===== config.mk =====
export PLATFORM = ihp-sg13g2
export DESIGN_NAME = seq_shifter
export DESIGN_NICKNAME = d
export VERILOG_FILES = /design/src/rtl/seq_shifter.sv
export SDC_FILE = /design/constraint.sdc
export NUM_CORES = 1
export LEC_CHECK = 0
export BUFFER_PORTS_ARGS = -buffer_cell sg13g2_buf_2
export CORE_AREA = 18 18 81 84
export DETAILED_ROUTE_END_ITERATION = 6
export DIE_AREA = 0 0 99 102
export GPL_TIMING_DRIVEN = 1
export PLACE_DENSITY = 0.63
export SLEW_MARGIN = 30
export SYNTH_ARGS = -nofsm -noshare
export SYNTH_HDL_FRONTEND = slang
export SYNTH_SLANG_ARGS = --single-unit

===== constraint.sdc =====
create_clock -name clk -period 1 [get_ports clk]
set_input_delay 0.05 -clock clk [delete_from_list [all_inputs] [get_ports clk]]
set_output_delay 0.05 -clock clk [all_outputs]
set_load 0.02 [all_outputs]

===== src/rtl/seq_shifter.sv =====
// Iterative one-bit-per-clock shifter with valid/ready handshakes on both sides.
// Optional macro SEQ_SHIFTER_ROTATE_EN turns the zero-filling shift into a rotate.
module seq_shifter #(
  parameter int WIDTH = 8,
  parameter int SHW   = 3
) (
  input  logic             clk,
  input  logic             rst_n,
  input  logic             in_valid,
  output logic             in_ready,
  input  logic [WIDTH-1:0] in,
  input  logic [SHW-1:0]   shift,
  input  logic             direction,
  output logic             out_valid,
  input  logic             out_ready,
  output logic [WIDTH-1:0] out,
  output logic             out_carry,
  output logic             busy
);

  typedef enum logic [1:0] {
    ST_IDLE  = 2'd0,
    ST_SHIFT = 2'd1,
    ST_DONE  = 2'd2
  } state_t;

  state_t           state_q, state_d;
  logic [WIDTH-1:0] data_q, data_d;
  logic [SHW-1:0]   cnt_q, cnt_d;
  logic             dir_q, dir_d;
  logic             carry_q, carry_d;
  logic             fill_s;
  logic             out_bit_s;

  always_ff @(posedge clk) begin
    if (!rst_n) begin
      state_q <= ST_IDLE;
      data_q  <= {WIDTH{1'b0}};
      cnt_q   <= {SHW{1'b0}};
      dir_q   <= 1'b0;
      carry_q <= 1'b0;
    end else begin
      state_q <= state_d;
      data_q  <= data_d;
      cnt_q   <= cnt_d;
      dir_q   <= dir_d;
      carry_q <= carry_d;
    end
  end

  // The bit leaving the register this step, and what enters the vacated end.
  always_comb begin
    out_bit_s = dir_q ? data_q[0] : data_q[WIDTH-1];
`ifdef SEQ_SHIFTER_ROTATE_EN
    fill_s = out_bit_s;
`else
    fill_s = 1'b0;
`endif
  end

  always_comb begin
    state_d = state_q;
    data_d  = data_q;
    cnt_d   = cnt_q;
    dir_d   = dir_q;
    carry_d = carry_q;
    case (state_q)
      ST_IDLE: begin
        if (in_valid) begin
          data_d  = in;
          cnt_d   = shift;
          dir_d   = direction;
          carry_d = 1'b0;
          if (shift == {SHW{1'b0}}) begin
            state_d = ST_DONE;
          end else begin
            state_d = ST_SHIFT;
          end
        end else begin
          state_d = ST_IDLE;
        end
      end
      ST_SHIFT: begin
        if (dir_q) begin
          data_d = {fill_s, data_q[WIDTH-1:1]};
        end else begin
          data_d = {data_q[WIDTH-2:0], fill_s};
        end
        carry_d = out_bit_s;
        cnt_d   = cnt_q - SHW'(1);
        if (cnt_q == SHW'(1)) begin
          state_d = ST_DONE;
        end else begin
          state_d = ST_SHIFT;
        end
      end
      ST_DONE: begin
        if (out_ready) begin
          state_d = ST_IDLE;
        end else begin
          state_d = ST_DONE;
        end
      end
      default: begin
        state_d = ST_IDLE;
      end
    endcase
  end

  assign in_ready  = (state_q == ST_IDLE);
  assign out_valid = (state_q == ST_DONE);
  assign busy      = (state_q == ST_SHIFT) || (state_q == ST_DONE);
  assign out       = data_q;
  assign out_carry = carry_q;

endmodule


# After elaboration in Yosys (flattened, before gate mapping)
# Cells that the tools add are included.
# word_totals
reg_bits	15
latch_bits	0
mem_bits_rw	0
rom_bits	0
input_bits	16
word_cells	29
mem_count	0
# classes
addsub	1
mul	0
n_div	0
magnitude_cmp	0
n_eq_ne	4
shift	0
mux	13
bitwise	0
reduce_logical	6
# ops
op	n
$mux 8	2
$pmux 8 s2	1
$mux 2	4
$pmux 2 s3	1
$pmux 3 s2	1
$reduce_and 2->1	2
$eq 3x1->1 const B	1
$logic_not 3->1	1
$mux 3	1
$sub 3x1->3 const B	1
$eq 2x1->1 const B	1
$eq 2x2->1 const B	1
$logic_not 2->1	1
$mux 1	2
$ne 2x2->1 const B	1
$pmux 1 s2	1
$reduce_bool 2->1	1
$logic_or 1x1->1	1

# Logic depth before layout (Yosys ltp)
# Gate-level depths: netlist of run 1.
# logic_depth
ltp_word	4
ltp_mapped	5
ltp_nobuf	4

# Worst setup path before layout of run 1
# No wires, ideal clock.
# synth_timing
path_kind	flip-flop to flip-flop
start	register state_q[0]
end	register state_q[1]
setup_ns	0.117
arrival_time_ns	0.726
t_required_ns	0.883
setup_slack_ns	0.157
path_stages_with_launch	6
n_path_buf	1
synth_period_minus_slack_ns	0.843
cell_sequence	dfrbpq_1 -> buf_16 -> nor2_2 -> nand2_1 -> o21ai_1 -> a21o_1
# synth_between
elab_chain_cells	2
word_cells_on_any_way	4
cone_classes	eq/ne: 2; mux: 1; reduce/logical: 1
# synth_lines
item	line	text
from (decl)	27	state_t state_q, state_d;
from (signal assigned)	43	state_q <= state_d;
$logic_not 2->1	n/a	
net in_ready	10	output logic in_ready,
$pmux 2 s3	67	case (state_q)
# The timed path passes the listed nets, and every way through them passes these cells.
# A chain may end at the register's enable or synchronous reset.

# Worst setup path after layout of run 1
# layout_timing
start	register state_q[0]
end	register data_q[1], in the netlist out[1]
# layout_between
elab_chain_cells	3
word_cells_on_any_way	6
cone_classes	eq/ne: 2; mux: 1; reduce/logical: 3
# layout_lines
item	line	text
$eq 2x1->1 / $logic_not 2->1 (equally long branches)	67	
$reduce_bool 2->1 (no source line) / $ne 2x2->1 (equally long branches)	n/a	
$reduce_and 2->1 (no source line)	n/a	
to (signal assigned)	38	data_q <= {WIDTH{1'b0}};
to (signal assigned)	44	data_q <= data_d;
to (decl)	28	logic [WIDTH-1:0] data_q, data_d;
# Parallel ways exist; a longest one is shown, timed or not.

==> out/results.ini, run 1 <==
[outcome]
outcome = completed

[placement]
globalplace.congestion = 0.455
dp_slack_ns = 0.123
io_buffers = 27
hpwl_mm = 2.69
dp_cells = 156

[synthesis]
syn-instance-count = 111
synth_ff_type = dfrbpq_1
synth_xor_area_share_pct = 0
yosys.area_share.simple_pct = 28.7
yosys.area.top_type_share_pct = 44.8
syn_area_um2 = 1640
synth_area_per_cell_um2 = 14.8
synth-compound-area-share_pct = 18.1
synth_comb_area_leader = simple AND/OR/NAND/NOR gates
synth_area_leader_cell = dfrbpq_1
muxShareOfSynthArea_pct = 1.11
ys_types = 27
ys.warnings.count = 1
yosys-top-cells-area = dfrbpq_1, o21ai_1, nand2_1, nand3_1, nand2b_1
synth_seq_cells = 15
seq_area_frac_synth_pct = 44.8

[finish]
final_cells = 162
layout.nets = 179
final_core_util_pct = 50.2
final_common_cell = buf_2
final_cell_mix = buf_2, nand2_1, o21ai_1
area_delta_synth_final_pct = 22.8
num_antenna_cells = 0
drive_gt1_share_pct = 24.1
nFillCells = 254

[pwr]
ir_drop_v = 0.00817
p_per_area_nw_per_um2 = 709
leakagePower_nw = 129

[sta]
fin_crit_ns = 0.909
hold_viol_final = 0
max_slew_margin_pct = 93.0
max_clock_freq_ghz = 1.10
fin_tns_setup_ns = 0
finClkSkew_ns = 0.00261
finalMaxSlewViolations = 0
worstMarginPinSlew_ns = 0.177
whs_ns = 0.0415
grt_setup_unrepaired = false
finalCritPeriodShare_pct = 90.9
finalSetupViolations = 0
drv_fanout = 0
setup_slack_ns = 0.0912

[clock_tree]
clock_tree.root_cell = buf_2
cts_sinks = 15
cts_max_level = 2
clk_latency_ns = 0.19
cts_buffer_depth = 2
path_clk_slew_ns = 0.05
cts_setup_buffers = 0
cts_tree = built
cts_buffers = 5

[floorplan]
initial_core_util_pct = 40.9
die_w_um = 99
die_y_um = 102
taps = 0
dieArea_um2 = 10100
core_um2 = 4010
ios = 28
rows = 17

[critical_path]
critPathLaunchType = flip-flop
crit_path_end_kind = flip-flop
crit_top_cell = o21ai_1
setup.worst_path.class = flip-flop to flip-flop
crit_chain = nor2b_2 -> buf_1 -> nand3_1 -> o21ai_1 -> o21ai_1
cp_max_fo = 6
crit_arrival_ns = 0.98
rr_worst_depth = 5
required_ns = 1.07
crit_slowest_cell = dfrbpq_1
max_stage_delay_ns = 0.25

[grt]
grt_pass1_wl_mm = 5.30
grt_max_degree = 9
gr-usage-all-layers_pct = 5.08
grt_antenna_before_repair = 0
grt_pass1_vias = 864
grt_overflow = 0

[drt]
viasPerCell = 5.30
wl_mm = 3.37
first_pass_iters = 4
first_iter_violations = 79
ant_nets = 0
via_count = 858
drc = 0
routedWlPerCell_um = 20.8

[worst_hold_path]
holdCritPathClass = primary input to flip-flop
min_path_cells = 3

[job]
drv_cap = 0

## critical path: cells and delay by family (launching register included)
| family | cells | cell delay [ns] |
|---|---|---|
| simple gates | 2 | 0.25 |
| compound gates | 2 | 0.14 |
| buf+inv | 1 | 0.15 |
| flops | 1 | 0.25 |
## per-stage QoR
| stage | instance area (um2) | total power, mW |
|---|---|---|
| after floorplan | 1740 | 1.12 |
| after global routing | 2010 | 1.51 |
| after global placement | 1960 | 1.20 |
| after detailed placement | 1960 | 1.20 |
| final | 2010 | 1.43 |
| after CTS | 2010 | 1.44 |
## where the power goes
group          switching (mW)  internal, mW  total, mW
Sequential             0.0403         0.885      0.925
Combinational           0.152         0.114      0.266
Clock                   0.136         0.102      0.237
Total                   0.328          1.10       1.43
## cell usage after synthesis, types with 2 or more instances
master / count
nand3_1: 10
dfrbpq_1: 15
nand2_1: 21
nor3_1: 3
a21oi_1: 5
nor2b_1: 2
and2_1: 2
a21o_1: 2
inv_1: 5
nor2_1: 3
nand2b_1: 8
a22oi_1: 4
o21ai_1: 17
## layer usage
| layer | vias to the layer above | share of wire [%] | wire length [um] | GRT usage, % |
|---|---|---|---|---|
| Metal1 | 481 | - | - | - |
| Metal2 | 360 | 57 | 1910 | 13.6 |
| Metal3 | 17 | 41 | 1380 | 7.36 |
| Metal4 | 0 | 2.2 | 75 | 0 |
| Metal5 | - | 0 | 0 | 0 |
## flip-flops by register name, indices dropped and copies added, names as in the netlist
register   flops
dir_q          1
state_q        2
out            8
cnt_q          3
out_carry      1
## kinds of logic (layout without fill, tap and decap cells)
| family | count (synthesis) | in the layout |
|---|---|---|
| other cells | 1 | 15 |
| mux | 1 | 1 |
| flops | 15 | 15 |
| simple gates | 55 | 55 |
| compound gates | 30 | 30 |
| buf+inv | 9 | 46 |
## layout make-up
type | count | area [um2] | area share (%)
Multi-Input combinational cell | 86 | 786 | 39.0
Sequential cell | 15 | 735 | 36.5
Timing Repair Buffer | 34 | 299 | 14.9
Tie cell | 15 | 109 | 5.41
Clock buffer | 5 | 45.4 | 2.25
Inverter | 6 | 34.5 | 1.71
Clock inverter | 1 | 5.44 | 0.270
## path summary, 6_finish.rpt
kind / from / to / slack [ns]
max: state_q[0] / out[1] / 0.09
max reg2reg: state_q[0] / out[1] / 0.09
min reg2reg: out[3] / out[3] / 0.31
min: direction / dir_q / 0.04
## repair_timing
item / 4_1_cts / 5_1_grt
hold buffers: 0 / 0
endpoints found under the setup margin: 0 / 1
resized for setup: 0 / 1
Power figures use the tool's default switching activity.
==> run 2: changes to the inputs <==
--- a/config.mk
+++ b/config.mk
@@ -5,12 +5,14 @@
 export SDC_FILE = /design/constraint.sdc
 export NUM_CORES = 1
 export LEC_CHECK = 0
-export BUFFER_PORTS_ARGS = -buffer_cell sg13g2_buf_2
+export BUFFER_PORTS_ARGS = -buffer_cell sg13g2_buf_4
 export CORE_AREA = 18 18 81 84
 export DETAILED_ROUTE_END_ITERATION = 6
 export DIE_AREA = 0 0 99 102
 export GPL_TIMING_DRIVEN = 1
 export PLACE_DENSITY = 0.63
+export REMOVE_ABC_BUFFERS = 1
+export SKIP_CTS_REPAIR_TIMING = 1
 export SLEW_MARGIN = 30
 export SYNTH_ARGS = -nofsm -noshare
 export SYNTH_HDL_FRONTEND = slang
==> out/results.ini, run 2 (synthesized netlist as in run 1, its figures left out) <==
[outcome]
outcome = completed  ; unchanged

[floorplan]
die_y_um = 102  ; unchanged
core_um2 = 4010  ; unchanged
initial_core_util_pct = 40.9  ; unchanged
dieArea_um2 = 10100  ; unchanged
taps = 0  ; unchanged
rows = 17  ; unchanged
die_w_um = 99  ; unchanged
ios = 28  ; unchanged

[finish]
area_delta_synth_final_pct = 33.6  ; was 22.8%
nFillCells = 246  ; was 254
seq_area_um2 = 737  ; was 735 um2
largest_reg_flops = 8  ; unchanged
final_common_cell = buf_4  ; was buf_2
num_antenna_cells = 0  ; unchanged
layout.nets = 183  ; was 179
fin_area_um2 = 2190  ; was 2010 um2
final_cells = 166  ; was 162
drive_gt1_share_pct = 24.1  ; about the same
multiInputGateArea_um2 = 786  ; unchanged
final_cell_mix = buf_4, nand2_1, o21ai_1  ; was buf_2, nand2_1, o21ai_1
final_core_util_pct = 54.7  ; was 50.2%

[placement]
placed_area_um2 = 2120  ; was 1960 um2
hpwl_mm = 2.73  ; was 2.69 mm
globalplace.congestion = 0.486  ; was 0.455
dp_cells = 157  ; was 156
io_buffers = 27  ; unchanged

[clock_tree]
cts_buffers = 5  ; unchanged
cts_sinks = 15  ; unchanged
clock_tree.root_cell = buf_2  ; unchanged
cts_max_level = 2  ; unchanged
clk_latency_ns = 0.18  ; was 0.19 ns
path_clk_slew_ns = 0.05  ; about the same
cts_tree = built  ; unchanged
cts_buffer_depth = 2  ; unchanged

[critical_path]
cp_max_fo = 8  ; was 6
required_ns = 1.07  ; about the same
crit_arrival_ns = 0.96  ; was 0.98 ns
crit_slowest_cell = dfrbpq_2  ; was dfrbpq_1
crit_top_cell = o21ai_1  ; unchanged
crit_buf_inv = 1  ; unchanged
critPathTopFamily = simple AND/OR/NAND/NOR gates  ; was flip-flops
crit_chain = nor2b_2 -> buf_2 -> nand3_1 -> o21ai_1 -> o21ai_1  ; was nor2b_2 -> buf_1 -> nand3_1 -> o21ai_1 -> o21ai_1
setup.worst_path.class = flip-flop to flip-flop  ; unchanged
crit_path_end_kind = flip-flop  ; unchanged
critPathLaunchType = flip-flop  ; unchanged
max_stage_delay_ns = 0.23  ; was 0.25 ns

[sta]
whs_ns = 0.0370  ; was 0.0415 ns
finClkSkew_ns = 0.00474  ; was 0.00261 ns
hold_viol_final = 0  ; unchanged
max_clock_freq_ghz = 1.12  ; was 1.10 GHz
finalSetupViolations = 0  ; unchanged
finalMaxSlewViolations = 0  ; unchanged
fin_crit_ns = 0.889  ; was 0.909 ns
worstMarginPinSlew_ns = 0.177  ; about the same
fin_tns_setup_ns = 0  ; unchanged
drv_fanout = 0  ; unchanged
grt_setup_unrepaired = false  ; unchanged
finalCritPeriodShare_pct = 88.9  ; was 90.9%
max_slew_margin_pct = 92.9  ; was 93.0%

[drt]
dr_wl_metal4_um = 150  ; was 75 um
routedWlPerCell_um = 20.5  ; was 20.8 um
wl_mm = 3.41  ; was 3.37 mm
via_count = 888  ; was 858
viasPerCell = 5.35  ; was 5.30
wl_metal3_mm = 1.47  ; was 1.38 mm
first_iter_violations = 48  ; was 79
drc = 0  ; unchanged
first_pass_iters = 4  ; unchanged
ant_nets = 0  ; unchanged
metal2_length_mm = 1.79  ; was 1.91 mm

[pwr]
ir_drop_v = 0.00445  ; was 0.00817 V
leakagePower_nw = 124  ; was 129 nW
p_per_area_nw_per_um2 = 671  ; was 709 nW/um2

[job]
drv_cap = 0  ; unchanged

[grt]
grt_overflow = 0  ; unchanged
grt_pass1_vias = 869  ; was 864
gr-usage-all-layers_pct = 5.09  ; was 5.08%
grt_max_degree = 9  ; unchanged
grt_antenna_before_repair = 0  ; unchanged
grt_pass1_wl_mm = 5.51  ; was 5.30 mm

[worst_hold_path]
holdCritPathClass = primary input to flip-flop  ; unchanged

## run 2: report_power, final
group | internal [mW] | switching, mW
Combinational | 0.151 | 0.154
Clock | 0.102 | 0.134
Sequential | 0.886 | 0.0434
## run 2: final cells by class
cell class                      instances  share of cell area, %
Clock buffer                            5                   2.07
Clock inverter                          1                  0.248
Inverter                                6                   1.57
Multi-Input combinational cell         86                   35.8
Sequential cell                        15                   33.6
Tie cell                               15                   4.97
Timing Repair Buffer                   38                   21.7
## run 2: final timing paths
path,from,endpoint,slack (ns),cells after the start
max reg2reg,state_q[0],out[3],0.11,5
min,direction,dir_q,0.04,3
max,state_q[0],out[3],0.11,5
min reg2reg,out[3],out[3],0.31,2
## run 2: metrics by stage
stage	power (mW)	setup slack [ns]
2_1_floorplan	1.09	0.0780
3_3_place_gp	1.23	0.115
3_5_place_dp	1.24	0.0644
4_1_cts	1.48	0.0409
5_1_grt	1.55	0.0330
6_report	1.47	0.111
## run 2: worst reg2reg max path, stage delays in order (launching register included)
cell and delay (ns):
dfrbpq_2 0.23, nor2b_2 0.17, buf_2 0.15, nand3_1 0.10, o21ai_1 0.06, o21ai_1 0.06
## run 2: routing by layer
layer	share of wire, %	global-route usage (%)
Metal4	4.4	0.188
Metal3	43	8.03
Metal2	52	12.6
Metal5	0	0
==> run 3: changes to the inputs <==
==> constraint.sdc (replaced) <==
create_clock -name clk -period 1 [get_ports clk]
set_input_delay 0.15 -clock clk [delete_from_list [all_inputs] [get_ports clk]]
set_output_delay 0.15 -clock clk [all_outputs]
set_load 0.02 [all_outputs]
==> out/results.ini, run 3 (synthesized netlist as in run 1, its figures left out) <==
[outcome]
outcome = completed  ; unchanged

[drt]
routedWlPerCell_um = 20.7  ; was 20.5 um
ant_nets = 0  ; unchanged
drc = 0  ; unchanged
first_pass_iters = 6  ; was 4
wl_mm = 3.45  ; was 3.41 mm
via_count = 879  ; was 888
first_iter_violations = 34  ; was 48
viasPerCell = 5.26  ; was 5.35

[clock_tree]
clock_tree.root_cell = buf_2  ; unchanged
cts_buffers = 5  ; unchanged
clk_latency_ns = 0.19  ; was 0.18 ns
cts_tree = built  ; unchanged
cts_sinks = 15  ; unchanged
path_clk_slew_ns = 0.05  ; about the same
cts_max_level = 2  ; unchanged
cts_buffer_depth = 2  ; unchanged

[grt]
grt_antenna_before_repair = 0  ; unchanged
grt_overflow = 0  ; unchanged
grt_max_degree = 9  ; unchanged
gr-usage-all-layers_pct = 5.05  ; was 5.09%
grt_pass1_wl_mm = 5.44  ; was 5.51 mm
grt_pass1_vias = 895  ; was 869

[worst_hold_path]
holdCritPathClass = primary input to flip-flop  ; unchanged

[sta]
finalSetupViolations = 0  ; unchanged
drv_fanout = 0  ; unchanged
fin_tns_setup_ns = 0  ; unchanged
setup_slack_ns = 0.0903  ; was 0.111 ns
finalMaxSlewViolations = 0  ; unchanged
finalCritPeriodShare_pct = 91.0  ; was 88.9%
max_clock_freq_ghz = 1.10  ; was 1.12 GHz
whs_ns = 0.132  ; was 0.0370 ns
fin_crit_ns = 0.910  ; was 0.889 ns
worstMarginPinSlew_ns = 0.175  ; was 0.177 ns
hold_viol_final = 0  ; unchanged
grt_setup_unrepaired = false  ; unchanged
max_slew_margin_pct = 93.0  ; was 92.9%
finClkSkew_ns = 0.00563  ; was 0.00474 ns

[finish]
num_antenna_cells = 0  ; unchanged
final_cells = 167  ; was 166
fin_area_um2 = 2200  ; was 2190 um2
drive_gt1_share_pct = 24.6  ; was 24.1%
layout.nets = 184  ; was 183
area_delta_synth_final_pct = 34.2  ; was 33.6%
final_core_util_pct = 54.9  ; was 54.7%
largest_reg_flops = 8  ; unchanged
final_common_cell = buf_4  ; unchanged
final_cell_mix = buf_4, nand2_1, o21ai_1  ; unchanged

[critical_path]
setup.worst_path.class = flip-flop to output pin  ; was flip-flop to flip-flop
r2r_start = state_q[0]  ; unchanged
rr_worst_depth = 5  ; unchanged
crit_path_end_kind = output pin  ; was flip-flop
reg2reg_slack_ns = 0.12  ; was 0.11 ns
critPathTopFamily = flip-flops  ; was simple AND/OR/NAND/NOR gates
crit_chain = buf_2 -> nand2b_1 -> nand2_1 -> buf_4  ; was nor2b_2 -> buf_2 -> nand3_1 -> o21ai_1 -> o21ai_1
crit_slowest_cell = dfrbpq_2  ; unchanged
crit_buf_inv = 2  ; was 1
cp_max_fo = 5  ; was 8
endpoint = busy  ; was out[3]
required_ns = 0.85  ; was 1.07 ns
cp.depth = 4  ; was 5
max_stage_delay_ns = 0.21  ; was 0.23 ns
critPathLaunchType = flip-flop  ; unchanged
r2r-end = out[1]  ; was out[3]
cp-startpoint = state_q[0]  ; unchanged
crit_arrival_ns = 0.76  ; was 0.96 ns

[placement]
hpwl_mm = 2.75  ; was 2.73 mm
dp_cells = 158  ; was 157
dp_slack_ns = 0.0698  ; was 0.0644 ns
placed_area_um2 = 2120  ; about the same
io_buffers = 27  ; unchanged
globalplace.congestion = 0.488  ; was 0.486

[floorplan]
rows = 17  ; unchanged
dieArea_um2 = 10100  ; unchanged
die_w_um = 99  ; unchanged
die_y_um = 102  ; unchanged
taps = 0  ; unchanged
initial_core_util_pct = 40.9  ; unchanged
core_um2 = 4010  ; unchanged
ios = 28  ; unchanged

[pwr]
p_total_mw = 1.47  ; about the same
ir_drop_v = 0.00473  ; was 0.00445 V
p_per_area_nw_per_um2 = 670  ; was 671 nW/um2
leakagePower_nw = 121  ; was 124 nW

[job]
drv_cap = 0  ; unchanged

run 3: cell count changes in the layout (fill, tap and decap cells not counted):
cell   previous run  this run
buf_2             7         8
run 3: layout make-up:
| cell class | count | area (um2) |
|---|---|---|
| tie | 15 | 109 |
| multi-input combinational | 86 | 786 |
| sequential | 15 | 737 |
| fill | 247 | 1810 |
| inverter | 6 | 34.5 |
| clock inverter | 1 | 5.44 |
| clock buffer | 5 | 45.4 |
| timing repair buffer | 39 | 484 |
run 3: worst min path at each step:
stage,depth (start not counted),slack (ns),to,from
after floorplan,2,0.24,cnt_q[1],rst_n
after global placement,2,0.30,out[2],out[2]
after detailed placement,2,0.31,out[5],out[5]
after CTS,3,0.13,dir_q,direction
after global routing,3,0.12,dir_q,direction
final,3,0.13,dir_q,direction
run 3: where the power goes:
part,total [mW],switching [mW],internal (mW)
Combinational,0.308,0.155,0.153
Clock,0.240,0.139,0.102
Sequential,0.927,0.0411,0.886
Total,1.47,0.335,1.14
run 3: worst reg2reg max path: stages (launching register included):
cell and delay [ns]:
dfrbpq_2 0.21, buf_1 0.08, or2_2 0.15, a21oi_2 0.17, nand2_1 0.09, o21ai_1 0.05
run 3: metal layers:
metal   global-route usage (%)  up-vias  wire [um]
Metal1                       -      492          -
Metal2                    12.6      375       1910
Metal3                    8.03       12       1500
Metal4                       0        0         47
Metal5                       0        -          0
